[src/rtl/macro_decinc4_sched.sv]
// Two-requester round-robin scheduler driving a 4-bit inc/dec counter through a ROM.
// Define MACRO_DECINC4_SCHED_WRAP_EN to let the counter wrap; otherwise it saturates on wrap.

module macro_rom_decinc4 (
    input  logic [3:0] d,
    input  logic       dec,
    output logic [3:0] q,
    output logic       c
);
    always_comb begin
        q = 4'd0;
        c = 1'b0;
        if (dec) begin
            q = d - 4'd1;
            c = (d == 4'd0);
        end else begin
            q = d + 4'd1;
            c = (d == 4'd15);
        end
    end
endmodule

module macro_decinc4_sched (
    input  logic       clk,
    input  logic       reset,
    input  logic       clr,
    input  logic       a_valid,
    input  logic       a_dec,
    output logic       a_ready,
    input  logic       b_valid,
    input  logic       b_dec,
    output logic       b_ready,
    output logic [3:0] cnt,
    output logic       empty,
    output logic       full,
    output logic       err,
    output logic       last_grant
);
    logic [3:0] cnt_q, cnt_d;
    logic       err_q, err_d;
    logic       last_grant_q, last_grant_d;

    logic       grant_a, grant_b, accept, dec_sel;
    logic [3:0] rom_val;
    logic       rom_carry;

    // On contention the requester that did not win last time is served.
    always_comb begin
        grant_a = 1'b0;
        grant_b = 1'b0;
        if (!reset && !clr) begin
            grant_a = a_valid && (!b_valid || last_grant_q);
            grant_b = b_valid && (!a_valid || !last_grant_q);
        end
    end

    assign accept  = grant_a | grant_b;
    assign dec_sel = grant_b ? b_dec : a_dec;

    macro_rom_decinc4 u_rom (
        .d   (cnt_q),
        .dec (dec_sel),
        .q   (rom_val),
        .c   (rom_carry)
    );

    always_comb begin
        cnt_d        = cnt_q;
        err_d        = err_q;
        last_grant_d = last_grant_q;
        if (clr) begin
            cnt_d = 4'd0;
            err_d = 1'b0;
        end else if (accept) begin
            last_grant_d = grant_b;
            if (rom_carry) begin
                err_d = 1'b1;
`ifdef MACRO_DECINC4_SCHED_WRAP_EN
                cnt_d = rom_val;
`else
                cnt_d = cnt_q;
`endif
            end else begin
                cnt_d = rom_val;
            end
        end
    end

    always_ff @(posedge clk) begin
        if (reset) begin
            cnt_q        <= 4'd0;
            err_q        <= 1'b0;
            last_grant_q <= 1'b1;
        end else begin
            cnt_q        <= cnt_d;
            err_q        <= err_d;
            last_grant_q <= last_grant_d;
        end
    end

    assign a_ready    = grant_a;
    assign b_ready    = grant_b;
    assign cnt        = cnt_q;
    assign err        = err_q;
    assign last_grant = last_grant_q;
    assign empty      = (cnt_q == 4'd0);
    assign full       = (cnt_q == 4'd15);
endmodule
[config.mk]
export PLATFORM = asap7
export DESIGN_NAME = macro_decinc4_sched
export DESIGN_NICKNAME = d
export VERILOG_FILES = /design/src/rtl/macro_decinc4_sched.sv
export SDC_FILE = /design/constraint.sdc
export NUM_CORES = 1
export LEC_CHECK = 0
export BUFFER_PORTS_ARGS = -buffer_cell BUFx2_ASAP7_75t_R
export CAP_MARGIN = 20
export CORE_AREA = 1 1 5.1 5.3
export CORNER = TC
export DETAILED_ROUTE_END_ITERATION = 16
export DIE_AREA = 0 0 6.1 6.3
export PLACE_DENSITY = 0.75
export SYNTH_ARGS = -nofsm -noshare
export SYNTH_HDL_FRONTEND = slang
export SYNTH_SLANG_ARGS = --single-unit
[constraint.sdc]
# times in ps, capacitances in fF
create_clock -name clk -period 990 [get_ports clk]
set_clock_uncertainty 15 [all_clocks]
set_input_delay 99 -clock clk [delete_from_list [all_inputs] [get_ports clk]]
set_output_delay 99 -clock clk [all_outputs]
set_load 5 [all_outputs]
After elaboration in Yosys (flattened, before gate mapping)
Index checks and enable logic that the tools add are counted.
{ "word_totals": {"regBits": 6, "output_inout_bits": 10, "in_bits": 7, "word_cells": 29} }
{ "op_classes": {"n_reduce_logical": 15, "n_addsub": 2, "bitwise": 3, "muxes": 5, "n_eq_ne": 1} }
{ "op_table": {"columns": ["operator", "n"], "rows": [
  ["$reduce_and A2 Y1", 3],
  ["$logic_not A1 Y1", 5],
  ["$add A4 B1 Y4 const B", 1],
  ["$eq A4 B4 Y1 const B", 1],
  ["$logic_not A4 Y1", 1],
  ["$mux W1", 4],
  ["$mux W4", 1],
  ["$sub A4 B1 Y4 const B", 1],
  ["$logic_and A1 B1 Y1", 3],
  ["$logic_or A1 B1 Y1", 2],
  ["$not A1 Y1", 2],
  ["$reduce_or A2 Y1", 1],
  ["$or A1 B1 Y1", 1]
]} }

Depth between registers and ports, before layout
Gate-level depths: netlist (run 1).
{ "depth": {"word_depth": 8, "ltp_mapped": 12, "depth_no_buf": 11} }

By module
A second synthesis (run 1) with hierarchy kept.
{ "hier_totals": {"cells_unflattened": 53, "area_unflattened_um2": 6.109} }
{ "by_module_without_submodules": {"columns": ["mod", "cells_each", "n_inst", "area_each_um2", "seq_area_each_um2"], "rows": [
  ["macro_decinc4_sched", 39, 1, 4.636, 1.750],
  ["macro_rom_decinc4", 14, 1, 1.473, 0.000]
]} }

Worst setup path after synthesis (run 1)
No wires, ideal clock.
{ "synth_timing": {"kind": "input-to-reg", "start": "input reset", "end": "register cnt_q[2], in the netlist cnt[2]", "arrival_ps": 385.9, "setup_ps": 14.4, "cell_stages": 12, "path_slack_ps": 574.8, "cell_sequence": "OR2x2 -> AO211x2 -> INVx3 -> AND2x2 -> OR2x2 -> BUFx2 -> FAx1 -> INVx1 -> OR3x1 -> AND5x2 -> XNOR2x1 -> AND2x4"} }
{ "synth_between": {"elab_chain_len": 7} }
{ "synth_rtl": {"columns": ["element", "line", "text"], "rows": [
  ["start: declaration", "25", "input logic reset,"],
  ["$logic_not A1 Y1 (*)", "51", "if (!reset && !clr) begin"],
  ["$logic_and A1 B1 Y1 (*)", "51", null],
  ["$mux W1 (*)", "51", null],
  ["via b_ready", "32", "output logic b_ready,"],
  ["$mux W1", "58", "assign dec_sel = grant_b ? b_dec : a_dec;"],
  ["$mux W1", "13", "if (dec) begin"],
  ["$not A1 Y1 (no line)", null, null],
  ["$reduce_and A2 Y1 (no line)", null, null],
  ["end signal: assignment", "95", "cnt_q <= cnt_d;"],
  ["end: declaration", "39", "logic [3:0] cnt_q, cnt_d;"]
]} }
The timed path passes the listed nets; every way through them passes the cells marked *.
A chain may end at the register's enable or synchronous reset.

Worst setup path in the final report (run 1)
{ "layout_timing": {"start": "input reset", "end": "register cnt_q[2], in the netlist cnt[2]"} }
{ "layout_between": {"elab_chain_len": 7} }
{ "layout_rtl": {"columns": ["element", "line"], "rows": [
  ["$logic_not A1 Y1", "51"],
  ["$logic_and A1 B1 Y1", "51"],
  ["$mux W1", "51"],
  ["$mux W1", "58"],
  ["$mux W1", "13"],
  ["$not A1 Y1 (no line)", null],
  ["$reduce_and A2 Y1 (no line)", null]
]} }
Parallel ways exist; a longest one is shown, timed or not.

==> results of run 1 <==
## sequential cells by signal, indices dropped and copies added, names as in the netlist
name and flops:
err 1, last_grant 1, cnt 4
## final timing paths
path                            startpoint  endpoint  slack [ps]  cells after the start
worst max register to register  last_grant    cnt[2]         626                     11
worst min register to register         err       err          65                      2
worst max-delay path                 reset    cnt[2]         601                     12
worst min-delay path                   err       err          65                      2
## power breakdown
group	total, mW	switching (mW)	internal [mW]
Combinational	0.00589	0.00330	0.00259
Clock	0.00608	0.00299	0.00309
Sequential	0.00800	0.000371	0.00763
Total	0.0200	0.00666	0.0133
## metrics by stage
step	total power, mW	util, %	std cells	instance area (sq um)	hold slack [ps]
final	0.0200	58.0	108	9.51	64.6
after global routing	0.0205	58.0	108	9.51	66.0
after CTS	0.0199	58.0	108	9.51	64.6
after detailed placement	0.0141	56.6	105	9.29	64.4
after global placement	0.0141	56.6	105	9.29	63.5
after floorplan	0.0132	-	65	7.92	66.5
## critical path: cells and delay by family
kind            cells  cell delay (ps)
simple gates        6              166
buf+inv             3               55
compound gates      1               29
fa+ha+maj           1               28
xor+xnor            1               23
## layout by cell type (no fill, tap or decap), types with 2 or more instances in the layout
| cell type | Yosys | layout |
|---|---|---|
| BUFx2 | 2 | 19 |
| INVx1 | 10 | 10 |
| OR3x1 | 7 | 7 |
| DFFHQNx1 | 6 | 6 |
| AND2x2 | 4 | 4 |
| OA211x2 | 4 | 4 |
| OR2x2 | 3 | 3 |
| OAI21x1 | 3 | 3 |
| NAND2x1 | 2 | 2 |
## layout make-up
cell class / count / area, sq um
multi-input cells: 41 / 4.93
well taps: 30 / 0.875
repair buffers: 16 / 1.17
inverters: 12 / 0.569
clock buffers: 3 / 0.219
fillers: 95 / 6.90
flip-flops and latches: 6 / 1.75
## kinds of logic (layout without fill, tap and decap cells)
family | Yosys count | after routing | synth area share, %
fa+ha+maj | 1 | 1 | 2.58
compound gates | 12 | 12 | 20.1
simple gates | 26 | 26 | 35.4
flops | 6 | 6 | 22.1
buf+inv | 18 | 31 | 15.7
xor+xnor | 2 | 2 | 4.24
## layer usage
layer | up-vias | track usage, % | share of wire (%)
M3 | 32 | 9.36 | 49
M4 | 11 | 3.67 | 13
M2 | 290 | 8.59 | 35
M1 | 240 | - | -
M5 | 0 | 2.07 | 2.8
M7 | - | 0 | 0
M6 | 0 | 0 | 0
==> metrics.csv, run 1 <==
metric,value,unit
yosysTopAreaCellShare,22.1,%
place_congestion,0.542,
syn_area,7.92,sq um
finalMaxSlewViolations,0,
ir_drop,0.540,mV
clk_path_buf_depth,2,
crit_slowest_cell,AND5x2,
area_delta_synth_final,20.1,%
fmax,2570,MHz
cp_data_arrival_time,401,ps
ctsResizeCount,0,
relSlewSlack,77.3,%
rows,15,
drt_iter0_markers,8,
min_period_over_period,39.3,%
io_buffers,16,
cpMostUsedCell,OR2x2,
routed_via_density,5.31,
die_y,6.30,microns
dr.pass1.iters,4,
drive_gt1_share,51.3,%
synth.area.top_cells,"DFFHQNx1 (22%), OR3x1 (7.7%), OA211x2 (5.9%)",
grt-ovfl-total,0,
grt_pass1_vias,577,
cts_sinks,6,
hold_buffers,0,
cts_buffers,3,
ys_top_cells_by_count,"INVx1 (10), OR3x1 (7), DFFHQNx1 (6)",
core-area,16.4,sq um
m4WireLength,19,microns
clockRootBuffer,BUFx2,
critPathMaxFanout,6,
syn_avg_cell_area,0.122,sq um
dp_hpwl,113,microns
route.detailed.drc,0,
synthMostInstantiatedCell,INVx1,
cts_tree,done,
start_kind,input pin,
synth_ff_type,DFFHQNx1,
detail_route.wl_per_cell,1.31,microns
cts_max_level,1,
power_leakage,8.41,nW
cp-end-kind,register,
worstSetupPathType,input pin to register,
cts_setup_buffers,0,
ys_warn_count,1,
period_needed,389,ps
crit_chain,"BUFx2, OR2x2, AO211x2, INVx3, AND2x2, OR2x2, FAx1, INVx1, OR3x1, AND5x2, XNOR2x1, AND2x4",
die_area,38.4,sq um
m2Wirelength,49,microns
clock_latency,38,ps
vias,573,
crit_required,1002,ps
io_pins,17,
initial_core_util,48.3,%
setup_tns,0,ps
cap_violations,0,
powerDensity,2100,nW/um^2
fin_nets,88,
dp_slack,561,ps
synth_cell_types,31,
hold_path.class,register to register,
synth_nets,73,
max_slew.worst_pin.slew,72.7,ps
yosysTopAreaCell,DFFHQNx1,
wirelength,142,microns
rsz0062_at_grt,no,
critPathMaxStageDelay,42,ps
ys_seq_elements,6,
grt_pass1_wl,225,microns
die_w,6.10,microns
finalHoldViolCount,0,
setup_violations,0,
groute.usage.overall,4.81,%
seq_area_frac_synth,22.1,%
status,"finished, final reports clean",
antenna_cells,0,
setup_ws,601,ps
clk_pin_slew_worst_paths,14,ps
ant_nets,0,
wl_m3,69,microns
grt_max_degree,9,
async_reset_ff_share,0,%
syn_inst,65,
No activity file was read; power rests on OpenSTA's default activity.
==> inputs of run 2 (changes only) <==
clock period = 380 ps   (was 990 ps; I/O delays follow)
==> run 2 against run 1 <==
Net effect:
- hold slack worse by 44 ps
- sequential share of layout area down 0.14 points
- highest routed layer unchanged
- largest power group unchanged
- critical endpoint unchanged
- die area unchanged
- non-clock buffer count unchanged
- register-to-register slack worse by 600 ps
==> metrics.csv, run 2 (synthesis results as in run 1) <==
metric,value,unit,change
powerDensity,5340,nW/um^2,+150%
antenna_cells,0,,unchanged
final_cell_mix,"BUFx2 (19), INVx1 (10), OR3x1 (7)",,
fillers,94,,-1.1%
status,"finished, final reports clean",,
grt_max_degree,9,,unchanged
critPathMaxStageDelay,59,ps,+18 ps
setup_violations,0,,unchanged
clock_latency,36,ps,-2 ps
worstSetupPathType,register to register,,
max_slew.worst_pin.slew,72.0,ps,-0.700 ps
finalMaxSlewViolations,0,,unchanged
final_common_cell,BUFx2,,
clk_pin_slew_worst_paths,13,ps,about the same
grt_pass1_wl,229,microns,+1.8%
grt_pass1_vias,582,,+0.87%
vias,584,,+1.9%
area_delta_synth_final,21.0,%,
clk_path_buf_depth,2,,unchanged
cp_data_arrival_time,366,ps,-35 ps
clockRootBuffer,BUFx2,,
cpMostUsedCell,AND2x4,,
timing.rr.start,last_grant,,
routed_via_density,5.41,,+1.9%
drt_iter0_markers,16,,+8
io_pins,17,,unchanged
crit_slowest_cell,DFFHQNx1,,
initial_core_util,48.3,%,unchanged
ctsResizeCount,0,,unchanged
die_w,6.10,microns,unchanged
fmax,2820,MHz,
drive_gt1_share,51.3,%,unchanged
groute.usage.overall,4.85,%,+0.044 points
largest_reg_flops,4,,unchanged
ir_drop,1.24,mV,+130%
whs_path_depth,2,,unchanged
rows,15,,unchanged
setup_tns,0,ps,unchanged
rsz0062_at_grt,no,,
cts_sinks,6,,unchanged
crit_chain,"INVx2, AO211x2, INVx4, AND2x4, OR2x2, FAx1, INVx1, OR3x1, AND5x2, XNOR2x1, AND2x4",,
hold_buffers,0,,unchanged
cts_setup_buffers,0,,unchanged
fin_nets,88,,unchanged
r2r_setup_slack,25,ps,-600 ps
dp_cells,105,,unchanged
grt-ovfl-total,0,,unchanged
wirelength,135,microns,-4.9%
die_y,6.30,microns,unchanged
cts_tree,done,,
dp_hpwl,116,microns,+2.3%
r2r-end,cnt[2],,
min_period_over_period,93.3,%,
crit_required,392,ps,-610 ps
worstHoldStart,reset,,
cap_violations,0,,unchanged
route.detailed.drc,0,,unchanged
postPlaceCellArea,9.36,sq um,+0.78%
reg2regPathDepth,11,,unchanged
period_needed,355,ps,
cp-end-kind,register,,
relSlewSlack,77.5,%,+0.22 points
design_area,9.58,sq um,+0.77%
cts_max_level,1,,unchanged
power_leakage,8.59,nW,+2.1%
detail_route.wl_per_cell,1.25,microns,-4.9%
hold_end,last_grant,,
cts_buffers,3,,unchanged
core-area,16.4,sq um,unchanged
critPathMaxFanout,6,,unchanged
place_congestion,0.534,,-1.6%
finalHoldViolCount,0,,unchanged
hold_path.class,input pin to register,,
ant_nets,0,,unchanged
die_area,38.4,sq um,unchanged
io_buffers,16,,unchanged
finalNonFillerCells,108,,unchanged
start_kind,register,,
dr.pass1.iters,2,,-2
run 2: critical path, delay by kind of cell (launching register included):
kind / cells / cell delay (ps)
and+or+nand+nor: 5 / 139
adders and majority gates: 1 / 32
buffers and inverters: 3 / 47
DFF: 1 / 59
xor gates and xnor gates: 1 / 13
AOI/OAI and AO/OA: 1 / 37
run 2: report_power, final:
| part | internal (mW) | total (mW) | switching (mW) |
|---|---|---|---|
| clock | 0.00801 | 0.0149 | 0.00686 |
| sequential | 0.0199 | 0.0209 | 0.000955 |
| combinational | 0.00679 | 0.0154 | 0.00864 |
| total | 0.0347 | 0.0512 | 0.0165 |
run 2: through the flow:
stage,worst slack [ps],power [mW],hold WS (ps),utilization [%]
floorplan,5.14,0.0345,37.0,-
global placement,22.2,0.0367,59.6,57.1
detailed placement,19.5,0.0368,60.0,57.1
CTS,26.1,0.0513,20.2,58.4
global route,15.2,0.0527,19.6,58.4
finish,25.5,0.0512,20.8,58.4
run 2: worst max path at each step:
stage,end,cells past startpoint,startpoint,slack [ps]
3_5_place_dp,cnt[2],12,reset,20
5_1_grt,cnt[2],11,last_grant,15
3_3_place_gp,cnt[2],12,reset,22
4_1_cts,cnt[2],11,last_grant,26
2_1_floorplan,cnt[2],12,last_grant,5
6_report,cnt[2],11,last_grant,25
run 2: final cells by class:
cell class                 count  area (sq um)  area share, %
multi-input combinational     41          4.99           52.1
sequential                     6          1.75           18.3
clock buffer                   3         0.219           2.28
tap                           30         0.875           9.13
inverter                      12         0.583           6.09
timing repair buffer          16          1.17           12.2
run 2: layer usage:
| metal | share of wire, % | GRT usage (%) | wire length (microns) | up-vias |
|---|---|---|---|---|
| M7 | 0 | 0 | 0 | - |
| M6 | 0 | 0 | 0 | 0 |
| M5 | 1.5 | 1.63 | 2 | 0 |
| M4 | 16 | 4.13 | 22 | 6 |
| M3 | 48 | 9.19 | 65 | 45 |
| M2 | 33 | 9.05 | 44 | 294 |
| M1 | - | - | - | 239 |
